## src/rtl/arith_pkg.sv

```systemverilog
// rtl/arith_pkg.sv - shared types and helpers for the digit-serial arithmetic blocks
package arith_pkg;

  typedef enum logic [1:0] {
    ST_IDLE = 2'd0,
    ST_RUN  = 2'd1,
    ST_DONE = 2'd2
  } state_e;

  localparam logic MODE_ADD = 1'b0;
  localparam logic MODE_SUB = 1'b1;

  // Counter width for n states, never narrower than one bit
  function automatic int cnt_width(input int n);
    return (n <= 2) ? 1 : $clog2(n);
  endfunction

endpackage

```

## src/rtl/digit_adder.sv

```systemverilog
// rtl/digit_adder.sv - combinational ripple adder for one DIGIT-bit slice
module digit_adder #(
  parameter int DIGIT = 1
) (
  input  logic [DIGIT-1:0] x,
  input  logic [DIGIT-1:0] y,
  input  logic             cin,
  output logic [DIGIT-1:0] s,
  output logic             cout,
  output logic             c_msb_in
);

  logic rc;

  // Ripple the carry across the slice, remembering the carry entering the top bit
  always_comb begin
    rc       = cin;
    s        = '0;
    c_msb_in = cin;
    for (int i = 0; i < DIGIT; i++) begin
      if (i == DIGIT - 1) c_msb_in = rc;
      s[i] = x[i] ^ y[i] ^ rc;
      rc   = (x[i] & y[i]) | (rc & (x[i] ^ y[i]));
    end
    cout = rc;
  end

endmodule

```

## src/rtl/add_sub_serial_param.sv

```systemverilog
// rtl/add_sub_serial_param.sv - digit-serial adder/subtractor with start/busy/done handshake
module add_sub_serial_param #(
  parameter int WIDTH = 8,
  parameter int DIGIT = 1
) (
  input  logic             clk,
  input  logic             rst,
  input  logic             start,
  input  logic             mode,
  input  logic [WIDTH-1:0] a,
  input  logic [WIDTH-1:0] b,
  output logic             busy,
  output logic             done,
  output logic [WIDTH-1:0] result,
  output logic             carry_out,
  output logic             overflow
);
  import arith_pkg::*;

  localparam int NDIG = WIDTH / DIGIT;
  localparam int CW   = cnt_width(NDIG);

  if ((WIDTH < 2) || (DIGIT < 1) || (WIDTH % DIGIT != 0)) begin : g_param_check
    $error("add_sub_serial_param: WIDTH must be >= 2 and a multiple of DIGIT");
  end

  state_e           state_q, state_d;
  logic [WIDTH-1:0] a_sh_q, a_sh_d;
  logic [WIDTH-1:0] b_sh_q, b_sh_d;
  logic [WIDTH-1:0] acc_q, acc_d;
  logic [WIDTH-1:0] result_q, result_d;
  logic             carry_q, carry_d;
  logic             cout_q, cout_d;
  logic             ovf_q, ovf_d;
  logic [CW-1:0]    cnt_q, cnt_d;

  logic [DIGIT-1:0] dig_s;
  logic             dig_cout;
  logic             dig_cmsb;
  logic [WIDTH-1:0] sum_ext;
  logic [WIDTH-1:0] acc_next;
  logic             last_digit;
  logic             ready;
  logic             capture;

  digit_adder #(.DIGIT(DIGIT)) u_digit (
    .x        (a_sh_q[DIGIT-1:0]),
    .y        (b_sh_q[DIGIT-1:0]),
    .cin      (carry_q),
    .s        (dig_s),
    .cout     (dig_cout),
    .c_msb_in (dig_cmsb)
  );

  assign last_digit = (cnt_q == CW'(NDIG - 1));
  assign ready      = (state_q == ST_IDLE) || (state_q == ST_DONE);
  assign capture    = start && ready;

  // New digit enters at the top of the accumulator while earlier digits move down
  always_comb begin
    sum_ext              = '0;
    sum_ext[DIGIT-1:0]   = dig_s;
    acc_next             = (acc_q >> DIGIT) | (sum_ext << (WIDTH - DIGIT));
  end

  // FSM next state: start is only honoured while ready
  always_comb begin
    state_d = state_q;
    case (state_q)
      ST_IDLE: if (start) state_d = ST_RUN;
      ST_RUN:  if (last_digit) state_d = ST_DONE;
      ST_DONE: state_d = start ? ST_RUN : ST_IDLE;
      default: state_d = ST_IDLE;
    endcase
  end

  // Datapath next state: capture operands, shift one digit per RUN cycle, publish on the last
  always_comb begin
    a_sh_d   = a_sh_q;
    b_sh_d   = b_sh_q;
    acc_d    = acc_q;
    carry_d  = carry_q;
    cnt_d    = cnt_q;
    result_d = result_q;
    cout_d   = cout_q;
    ovf_d    = ovf_q;
    if (capture) begin
      a_sh_d  = a;
      b_sh_d  = (mode == MODE_SUB) ? ~b : b;
      carry_d = (mode == MODE_SUB);
      cnt_d   = '0;
    end else if (state_q == ST_RUN) begin
      a_sh_d  = a_sh_q >> DIGIT;
      b_sh_d  = b_sh_q >> DIGIT;
      acc_d   = acc_next;
      carry_d = dig_cout;
      cnt_d   = cnt_q + CW'(1);
      if (last_digit) begin
        result_d = acc_next;
        cout_d   = dig_cout;
        ovf_d    = dig_cmsb ^ dig_cout;
      end
    end
  end

  // State register, abandoned immediately on reset
  always_ff @(posedge clk or posedge rst) begin
    if (rst) state_q <= ST_IDLE;
    else     state_q <= state_d;
  end

  // Shift registers, counter and published outputs
  always_ff @(posedge clk or posedge rst) begin
    if (rst) begin
      a_sh_q   <= '0;
      b_sh_q   <= '0;
      acc_q    <= '0;
      carry_q  <= 1'b0;
      cnt_q    <= '0;
      result_q <= '0;
      cout_q   <= 1'b0;
      ovf_q    <= 1'b0;
    end else begin
      a_sh_q   <= a_sh_d;
      b_sh_q   <= b_sh_d;
      acc_q    <= acc_d;
      carry_q  <= carry_d;
      cnt_q    <= cnt_d;
      result_q <= result_d;
      cout_q   <= cout_d;
      ovf_q    <= ovf_d;
    end
  end

  assign busy      = (state_q == ST_RUN);
  assign done      = (state_q == ST_DONE);
  assign result    = result_q;
  assign carry_out = cout_q;
  assign overflow  = ovf_q;

endmodule

```

## config.mk

```make
export PLATFORM = ihp-sg13g2
export DESIGN_NAME = add_sub_serial_param
export DESIGN_NICKNAME = d
export VERILOG_FILES = /design/src/rtl/arith_pkg.sv /design/src/rtl/digit_adder.sv /design/src/rtl/add_sub_serial_param.sv
export SDC_FILE = /design/constraint.sdc
export NUM_CORES = 1
export LEC_CHECK = 0
export ABC_CLOCK_PERIOD_IN_PS = 2600
export BUFFER_PORTS_ARGS = -buffer_cell sg13g2_buf_2
export CORE_MARGIN = 18
export CORE_UTILIZATION = 50
export DETAILED_ROUTE_END_ITERATION = 10
export PLACE_DENSITY = 0.74
export SLEW_MARGIN = 10
export SYNTH_ARGS = -nofsm -noshare
export SYNTH_HDL_FRONTEND = slang
export SYNTH_SLANG_ARGS = --single-unit
```

## constraint.sdc

```tcl
create_clock -name clk -period 2.6 [get_ports clk]
set_input_delay 0.26 -clock clk [delete_from_list [all_inputs] [get_ports clk]]
set_output_delay 0.26 -clock clk [all_outputs]
set_load 0.01 [all_outputs]
```

### Word level (Yosys, flattened, before mapping)

Index checks and enable logic that the tools add are counted.

* $add $sub $neg: 1
* equality and inequality tests: 5
* mux-type cells: 13
* bitwise logic cells: 9
* reductions and logical operators: 7

Operators by type and width (count)
* $mux W8: 5
* $not A8 Y8: 1
* $or A7 B8 Y8: 1
* $mux W3: 2
* $pmux W2 S3: 1
* $mux W2: 2
* $reduce_and A2 Y1: 2
* $add A3 B1 Y3 const B: 1
* $eq A3 B3 Y1 const B: 1
* $mux W1: 3
* $reduce_and A3 Y1: 1
* $xor A1 B1 Y1: 3
* $and A1 B1 Y1: 2
* $eq A2 B1 Y1 const B: 1
* $eq A2 B2 Y1 const B: 1
* $logic_not A2 Y1: 1
* $ne A2 B1 Y1 const B: 1
* $ne A2 B2 Y1 const B: 1
* $reduce_bool A2 Y1: 1
* $logic_and A1 B1 Y1: 1
* $logic_or A1 B1 Y1: 1
* $not A1 Y1: 1
* $or A1 B1 Y1: 1

* register bits: 40
* input port bits: 20

### Depth between registers and ports, before layout

Gate-level depths: netlist of run 1.

* word-level depth: 5
* mapped depth: 6

### Cells and area by module

Synthesis of run 1 repeated with hierarchy kept, for this count alone.

* cells, all modules: 136
* area total of the unflattened synthesis: 3231.3 sq um

By module, submodules not included
* add_sub_serial_param: times used 1, cells each 130, area each 3171.4 sq um, sequential area each 1910.6 sq um
* digit_adder: times used 1, cells each 6, area each 59.9 sq um, sequential area each 0.0 sq um

### Worst setup path after synthesis of run 1

Ideal clock, no wire load.

* kind: reg2reg
* from: register cnt_q[0]
* to: register result_q[7] (netlist: result[7])
* setup time: 0.122 ns
* data arrival time: 0.691 ns
* data required time: 2.478 ns
* path slack: 1.787 ns
* stages on the path, launching flop included: 5
* buffers on the path: 1
* clock period less this slack: 0.813 ns
* cells stage by stage: dfrbpq_1 -> and3_1 -> and2_2 -> buf_8 -> mux2_1

* cells in the longest elaborated chain, start to end: 2

RTL lines
* start: declaration: RTL line add_sub_serial_param.sv:35 `logic [CW-1:0] cnt_q, cnt_d;`
* start signal: assignment: RTL line add_sub_serial_param.sv:128 `cnt_q <= cnt_d;`
* $eq A3 B3 Y1: RTL line add_sub_serial_param.sv:55 `assign last_digit = (cnt_q == CW'(NDIG - 1));`
* $reduce_and A3 Y1 (no source line)
* end signal: assignment: RTL line add_sub_serial_param.sv:129 `result_q <= result_d;`
* end: declaration: RTL line add_sub_serial_param.sv:31 `logic [WIDTH-1:0] result_q, result_d;`

No other way between the ends.
A chain may end at the register's enable or synchronous reset.

### Worst setup path after layout of run 1

* from: register state_q[0]
* to: register b_sh_q[5]

* cells in the longest elaborated chain, start to end: 4
* elaborated cells between the ends (all ways): 7
* those cells by class: 2 x eq/ne; 1 x mux; 4 x reduce/logical

RTL lines
* start: declaration: RTL line add_sub_serial_param.sv:27 `state_e state_q, state_d;`
* start signal: assignment: RTL line add_sub_serial_param.sv:109 `else state_q <= state_d;`
* $eq A2 B2 Y1 / $logic_not A2 Y1 (equally long branches): RTL line add_sub_serial_param.sv:56 `assign ready = (state_q == ST_IDLE) || (state_q == ST_DONE);`
* $logic_or A1 B1 Y1: RTL line add_sub_serial_param.sv:56
* $logic_and A1 B1 Y1: RTL line add_sub_serial_param.sv:57 `assign capture = start && ready;`
* $mux W8 / $reduce_bool A2 Y1 (equally long branches)
* end signal: assignment: RTL line add_sub_serial_param.sv:125 `b_sh_q <= b_sh_d;`
* end: declaration: RTL line add_sub_serial_param.sv:29 `logic [WIDTH-1:0] b_sh_q, b_sh_d;`

Several ways; a longest one is shown, not always the timed one.

==> results of run 1 <==
==> per-stage QoR <==
| stage | worst slack [ps] | power [mW] | cell area [um2] | cells |
|---|---|---|---|---|
| 2_1_floorplan | 1450 | 1.75 | 3260 | 156 |
| 3_3_place_gp | 1430 | 1.86 | 3530 | 194 |
| 3_5_place_dp | 1400 | 1.89 | 3530 | 194 |
| 4_1_cts | 1420 | 2.15 | 3660 | 204 |
| 5_1_grt | 1300 | 2.26 | 3660 | 204 |
| 6_report | 1430 | 2.13 | 3660 | 204 |
==> Yosys cell counts (all sizes together) <==
cell    number
inv          4
and2         1
dfrbpq      39
nand2       13
o21ai       11
xnor2       11
mux2        25
nand3        3
a21oi        6
nor2        21
nand2b       2
a22oi        2
and3         1
buf          8
nor2b        2
xor2         1
nor3         6
==> area by class of cell <==
cell class	count	area (um2)	area share, %
clock buffers	9	131	3.57
inverters	4	27.2	0.743
flip-flops and latches	39	1910	52.2
multi-input cells	105	1200	32.7
clock inverters	1	5.44	0.149
repair buffers	46	390	10.7
==> how the worst min path moves through the flow <==
stage | end | slack, ps
4_1_cts | a_sh_q[4] | 220
6_report | a_sh_q[7] | 220
3_5_place_dp | cnt_q[2] | 280
2_1_floorplan | b_sh_q[7] | 270
5_1_grt | a_sh_q[7] | 210
3_3_place_gp | b_sh_q[7] | 280
==> metal layers <==
| metal | part of all wire (%) | routed length, um | GRT usage (%) |
|---|---|---|---|
| Metal5 | 0 | 0 | 0 |
| Metal4 | 0.60 | 29 | 0 |
| Metal3 | 43 | 2080 | 7.82 |
| Metal2 | 57 | 2750 | 14.3 |
==> power breakdown <==
part / switching (mW) / internal [mW]
Combinational: 0.260 / 0.309
Clock: 0.129 / 0.128
Sequential: 0.112 / 1.20
Total: 0.501 / 1.63
==> state kept, by name (all words and copies together), names as in the netlist <==
| register | count |
|---|---|
| b_sh_q | 8 |
| cnt_q | 3 |
| carry_out | 1 |
| a_sh_q | 8 |
| overflow | 1 |
| acc_q | 7 |
| state_q | 2 |
| carry_q | 1 |
| result | 8 |
==> logic make-up after synthesis <==
logic type	count (synthesis)
flops	39
buf+inv	12
compound gates	19
mux	25
xor+xnor	12
simple gates	49
==> worst max-delay path, cell delays in order, from the launching register on <==
cell	delay, ps
dfrbpq_1	220
nand2b_2	150
inv_4	60
buf_1	120
buf_1	200
mux2_1	210
nand2_1	40
o21ai_1	50
==> out/metrics.cfg, run 1 <==
[run_status]
status=finished clean

[floorplan]
ios=32
tap_cells=0
core_um2=6360
die_x_um=117
dieArea_um2=13600
start_util_pct=51.2
row_count=21
die_y_um=117

[grt]
antenna_found_initial=0
grt.total_usage_pct=5.30
grt_pass1_vias=1247
grt_first_pass_wirelength_um=8000
overflow=0
grt_max_degree=9

[setup_path]
worstPathMaxFanout=7
crit_required_ps=2700
timing.rr.end=b_sh_q[5]
cp-end-kind=register
reg2reg_from=state_q[0]
worst_setup_path_start_kind=register
crit_path_end=b_sh_q[5]
rrSetupSlack_ps=1430
worstRegToRegCells=7
crit_arrival_ps=1270
crit_type=reg -> reg
setup.worst_path.start=state_q[0]

[detailed_routing]
ant_nets=0
routed_via_density=5.74
drcViolationCount=0
vias=1171
drt_first_pass_iters=4
drt_wl_total_um=4860
detail_route.wl_per_cell_um=23.8
drtIter0Drc=44

[flow_run]
cap_violations=0

[placement]
place.gp.congestion=0.509
dp.final_hpwl_um=3820
numPortBuffers=31

[synth]
synth_area_um2=3260
synth_comb_area_leader=multiplexers
yosys.area_share.simple_pct=12.1
synth_cells=156
synthMuxAreaShare_pct=13.9
synth_nets=176
ys_seq_area_share_pct=58.7
yosysTopAreaCell=dfrbpq_1
synthXorXnorAreaFrac_pct=5.35
synth_top_area_share_pct=58.7
ys_types=22
syn_avg_cell_area_um2=20.9
synth.area.top_cells=dfrbpq_1 (59%), mux2_1 (14%), xnor2_1 (4.9%)
ys_seq_elements=39
synth_compound_area_share_pct=5.40
yosys_warnings=1

[clock_tree]
cts.hold.buffers_added=0
post-cts-setup-buffers=0
clockBufferDepth=2
clock_latency_ps=220
clk_pin_slew_worst_paths_ps=40
cts_root_buf=buf_4
cts_tree=built
clock_sinks=39
h-tree-depth=3
cts_inserted_buffers=9
cts_resized=0

[pwr]
p_leak_nw=189
p_per_area_nw_per_um2=583
max-vdd-ir-drop_v=0.00341

[timing]
worst_pin_slew_ps=244
fin_crit_ps=1170
period_share_pct=45.1
rsz0062_at_grt=false
finalSetupViolations=0
relSlewSlack_pct=90.3
whs_ps=219
fin_skew_ps=3.76
drv_fanout=0
drv_slew=0
final.setup.tns_ps=0
fmax_mhz=853
hold_violations=0

[min_path]
hold_path_startpoint=a[7]
hold_depth=3
hold_class=in -> reg

[finish]
final_layout_size_suffix_gt1_share_pct=21.1
fin_util_pct=57.5
diodes=0
mostFrequentLayoutCells=dfrbpq_1 (39), buf_2 (31), mux2_1 (25)
final_common_cell=dfrbpq_1
fillers=342
nNetsFinal=225
syn2layout_area_growth_pct=12.5

Note: power is estimated with default switching activity, not from simulation.
==> run 2, diff against run 1 <==
ABC_AREA = 1   (was default)
ABC_CLOCK_PERIOD_IN_PS = 1100   (was 2600)
clock period = 1.1 ns   (was 2.6 ns; I/O delays follow)
==> run 2 against run 1 <==
Effect of this change: setup slack lost 1400 ps; synthesized cell count grew 28%; global-route usage grew 0.25 points; total power grew 140%; final area grew 4.0%; sequential power grew 140%; critical path depth shrank 3; hold slack lost 150 ps; register-to-register slack lost 1300 ps; clock power grew 140%; routed wire length grew 4.9%; critical path type is now reg -> out; critical endpoint is now busy; highest routed layer unchanged.
==> out/metrics.cfg, run 2 <==
[synth]
syn_avg_cell_area_um2=16.7
ys_types=21
ys.flop_type=dfrbpq_1
yosys_warnings=1
synth_nets=220
synth_cells=200
synth_most_common_cell=dfrbpq_1
ys_seq_elements=39
yosysTopAreaCell=dfrbpq_1
ys_seq_area_share_pct=57.2
synth.area.top_cells=dfrbpq_1 (57%), nand2_1 (6.5%), o21ai_1 (6.2%)
synth_top_area_share_pct=57.2
synthTopCellsByCount=dfrbpq_1 (39), nand2_1 (30), nor2_1 (26)
synth_area_um2=3340

[clock_tree]
cts_root_buf=buf_4
cts.hold.buffers_added=0
h-tree-depth=3
post-cts-setup-buffers=0
clk_pin_slew_worst_paths_ps=40
cts_resized=0
clock_latency_ps=220
clock_sinks=39
cts_inserted_buffers=9
clockBufferDepth=2
cts_tree=built

[pwr]
fin_total_pwr_mw=5.14
p_sw_mw=1.39
sw_frac_of_total_pct=27.1
p_comb_share_pct=28.1
clkPwrFrac_pct=12.0
p_leak_nw=181
seq_power_share_pct=59.8
p_per_area_nw_per_um2=1350
max-vdd-ir-drop_v=0.0107
p_int_mw=3.75

[setup_path]
worstPathMaxFanout=8
crit_arrival_ps=920
cp-end-kind=output port
worst_setup_path_start_kind=register
reg2reg_from=state_q[0]
crit_type=reg -> out
setup.worst_path.start=state_q[0]
crit_required_ps=990

[floorplan]
die_y_um=118
start_util_pct=51.9
die_x_um=118
core_um2=6440
ios=32
dieArea_um2=13900
row_count=21
tap_cells=0

[timing]
relSlewSlack_pct=90.9
fin_skew_ps=5.22
fin_crit_ps=1030
worst_pin_slew_ps=228
period_share_pct=93.5
drv_fanout=0
fmax_mhz=972
drv_slew=0
hold_violations=0
final.setup.tns_ps=0
rsz0062_at_grt=false
finalSetupViolations=0

[finish]
syn2layout_area_growth_pct=14.0
fillers=364
final_common_cell=dfrbpq_1
final_layout_size_suffix_gt1_share_pct=26.0
diodes=0
multi_input_area_um2=1200
nNetsFinal=275
register_area_um2=1910
mostFrequentLayoutCells=dfrbpq_1 (39), buf_2 (35), nand2_1 (30)

[detailed_routing]
drcViolationCount=0
vias=1376
routed_via_density=5.42
drt_first_pass_iters=4
drtIter0Drc=64
ant_nets=0
detail_route.wl_per_cell_um=20.1
drt_wl_total_um=5100

[grt]
grt_max_degree=9
antenna_found_initial=0
overflow=0
grt_pass1_vias=1452
grt.total_usage_pct=5.55
grt_first_pass_wirelength_um=8550

[placement]
numPortBuffers=31
place.gp.congestion=0.459
dp.final_hpwl_um=3950

[min_path]
hold_class=in -> reg
hold_path_startpoint=a[4]

[run_status]
status=finished clean

[flow_run]
cap_violations=0

run 2: changes by cell type in the layout (fill, tap and decap cells not counted), sizes merged, moves of 2 or more:
cell / before / now
mux2: 25 / 0
nand2: 13 / 34
inv: 5 / 22
nor2: 21 / 35
a21oi: 6 / 18
o21ai: 11 / 23
xnor2: 11 / 1
buf: 55 / 61
xor2: 1 / 7
nor3: 6 / 8
run 2: path summary, 6_finish.rpt:
check | endpoint | slack, ps | cells after the start
min in group asynchronous | cnt_q[1] | 220 | 2
hold reg to reg | b_sh_q[2] | 290 | 2
hold / removal | a_sh_q[4] | 70 | 3
max in group asynchronous | b_sh_q[3] | 580 | 3
setup reg to reg | b_sh_q[4] | 170 | 6
setup / recovery | busy | 70 | 4
run 2: worst max-delay path, cell delays in order, from the launching register on:
cell,delay (ps)
dfrbpq_1,220
inv_1,80
nor2_2,80
buf_1,180
buf_2,130
run 2: power by group through the flow:
| stage | clock network, mW | registers (mW) | logic [mW] |
|---|---|---|---|
| 2_1_floorplan | 0 | 3.09 | 1.01 |
| 3_3_place_gp | 0 | 3.10 | 1.43 |
| 3_5_place_dp | 0 | 3.10 | 1.46 |
| 4_1_cts | 0.629 | 3.08 | 1.47 |
| 5_1_grt | 0.691 | 3.13 | 1.66 |
| 6_report | 0.619 | 3.08 | 1.45 |
run 2: cells by family (layout without fill, tap and decap cells):
family                    after synthesis  count (layout)  synth area share (%)
AOI/OAI and AO/OA                      42              42                  12.6
xor gates and xnor gates                8               8                  3.48
buffers and inverters                  29              83                  6.79
DFF                                    39              39                  57.2
and+or+nand+nor                        82              82                  19.9
run 2: cell type report:
cell class	count	share of cell area, %
Clock buffer	9	3.43
Clock inverter	1	0.143
Inverter	21	3.10
Multi-Input combinational cell	132	31.6
Sequential cell	39	50.2
Timing Repair Buffer	52	11.6
run 2: routing by layer:
metal   wire length, um  global-route usage, %  vias up
Metal3             2080                   8.15        6
Metal4               13                      0        0
Metal5                0                      0        -
Metal1                -                      -      780
Metal2             3000                   14.9      590
run 2: per-stage QoR:
stage	util [%]	setup slack [ps]	cell area (um2)	std cells	hold WS (ps)
2_1_floorplan	-	103	3340	200	233
3_3_place_gp	57.0	200	3670	244	277
3_5_place_dp	57.0	187	3670	244	282
4_1_cts	59.1	75.9	3810	254	69.0
5_1_grt	59.1	1.75	3810	254	64.4
6_report	59.1	71.4	3810	254	72.3
==> run 3, diff against run 2 <==
BUFFER_PORTS_ARGS = -buffer_cell sg13g2_buf_4   (was -buffer_cell sg13g2_buf_2)
==> run 3 against run 2 <==
Effect of this change: clock power down 3.6%; setup slack better by 38 ps; count of clock-buffer cells in the layout unchanged; clock skew down 2.7 ps; core utilization up 2.6 points; hold slack better by 3.4 ps; total power up 2.0%; via count up 0.58%; final cell count unchanged.
==> out/metrics.cfg, run 3 (same netlist as run 2, synthesis figures left out) <==
[placement]
place.gp.congestion=0.458
dp.final_hpwl_um=4120
placedCellCount=244
numPortBuffers=31

[floorplan]
ios=32
tap_cells=0
dieArea_um2=13900
core_um2=6440
die_y_um=118
start_util_pct=51.9
row_count=21
die_x_um=118

[pwr]
fin_total_pwr_mw=5.24
p_per_area_nw_per_um2=1320
max-vdd-ir-drop_v=0.0154
p_leak_nw=174

[detailed_routing]
drt_wl_total_um=5180
ant_nets=0
drcViolationCount=0
vias=1384
route.metal4.wl_um=59
drt_first_pass_iters=5
routed_via_density=5.45
detail_route.wl_per_cell_um=20.4
wl_metal2_um=3100
metal3RoutedLength_um=2030
drtIter0Drc=70

[clock_tree]
cts.hold.buffers_added=0
cts_tree=built
clockBufferDepth=2
clock_latency_ps=220
cts_inserted_buffers=9
clock_sinks=39
h-tree-depth=3
cts_root_buf=buf_4
clk_pin_slew_worst_paths_ps=40

[setup_path]
cp-end-kind=output port
critPathMaxStageDelay_ps=220
slowest_stage=dfrbpq_1
crit_required_ps=990
worstPathMaxFanout=8
crit_arrival_ps=880
worst_setup_path_start_kind=register
path_cells=inv_1, nor2_2, buf_2, buf_4
crit_type=reg -> out

[timing]
relSlewSlack_pct=91.9
final.setup.tns_ps=0
hold_violations=0
rsz0062_at_grt=false
period_share_pct=90.1
fin_crit_ps=991
drv_fanout=0
whs_ps=75.6
fmax_mhz=1010
fin_skew_ps=2.52
finalSetupViolations=0
drv_slew=0
worst_pin_slew_ps=203

[run_status]
status=finished clean

[finish]
nNetsFinal=275
syn2layout_area_growth_pct=19.0
final_layout_size_suffix_gt1_share_pct=25.6
final_common_cell=buf_4
layout.cells.non_filler=254
fin_util_pct=61.7
diodes=0
fillers=359
mostFrequentLayoutCells=buf_4 (40), dfrbpq_1 (39), nand2_1 (30)

[min_path]
hold_class=in -> reg

[grt]
grt_pass1_vias=1517
overflow=0
grt_first_pass_wirelength_um=8900
grt.total_usage_pct=5.75
antenna_found_initial=0
grt_max_degree=9

[flow_run]
cap_violations=0

## run 3: cell types whose count changed in the layout (fill, tap and decap cells not counted)
cell / delta
buf_2: -32
buf_4: +31
buf_1: +1
## run 3: layer usage
layer   global-route usage (%)  share of wire, %  vias up
Metal5                       0                 0        -
Metal4                       0               1.1        0
Metal3                    8.05                39       16
Metal2                    16.0                60      585
Metal1                       -                 -      783
## run 3: timing repair
| item | 4_1_cts | 5_1_grt |
|---|---|---|
| endpoints found under the setup margin | 0 | 1 |
| setup buffers | 0 | 0 |
| gates resized for setup | 0 | 1 |
## run 3: final cells by class
| type | count | area [um2] | area share, % |
|---|---|---|---|
| Clock inverter | 1 | 5.44 | 0.137 |
| Sequential cell | 39 | 1910 | 48.1 |
| Multi-Input combinational cell | 132 | 1200 | 30.3 |
| Inverter | 21 | 118 | 2.97 |
| Timing Repair Buffer | 52 | 608 | 15.3 |
| Clock buffer | 9 | 131 | 3.29 |
## run 3: critical path, delay by kind of cell (launching register included)
kind                   cells  cell delay, ps
buffers and inverters      3             350
AND/OR/NAND/NOR            1             100
flip-flops                 1             220
## run 3: final timing paths
| check | start | to | slack [ps] | depth (start not counted) |
|---|---|---|---|---|
| hold reg to reg | acc_q[3] | acc_q[3] | 290 | 2 |
| setup / recovery | state_q[0] | busy | 110 | 4 |
| min in group asynchronous | rst | cnt_q[2] | 220 | 2 |
| max in group asynchronous | rst | overflow | 610 | 3 |
| hold / removal | a[2] | a_sh_q[2] | 80 | 3 |
| setup reg to reg | state_q[0] | a_sh_q[6] | 110 | 7 |
## run 3: metrics by stage
step	worst slack, ps	instance area [um2]
2_1_floorplan	103	3340
3_3_place_gp	201	3840
3_5_place_dp	128	3840
4_1_cts	49.2	3970
5_1_grt	8.20	3980
6_report	109	3980
## run 3: report_power, final
| part | internal [mW] | switching (mW) |
|---|---|---|
| clock | 0.302 | 0.295 |
| combinational | 0.689 | 0.860 |
| sequential | 2.85 | 0.245 |
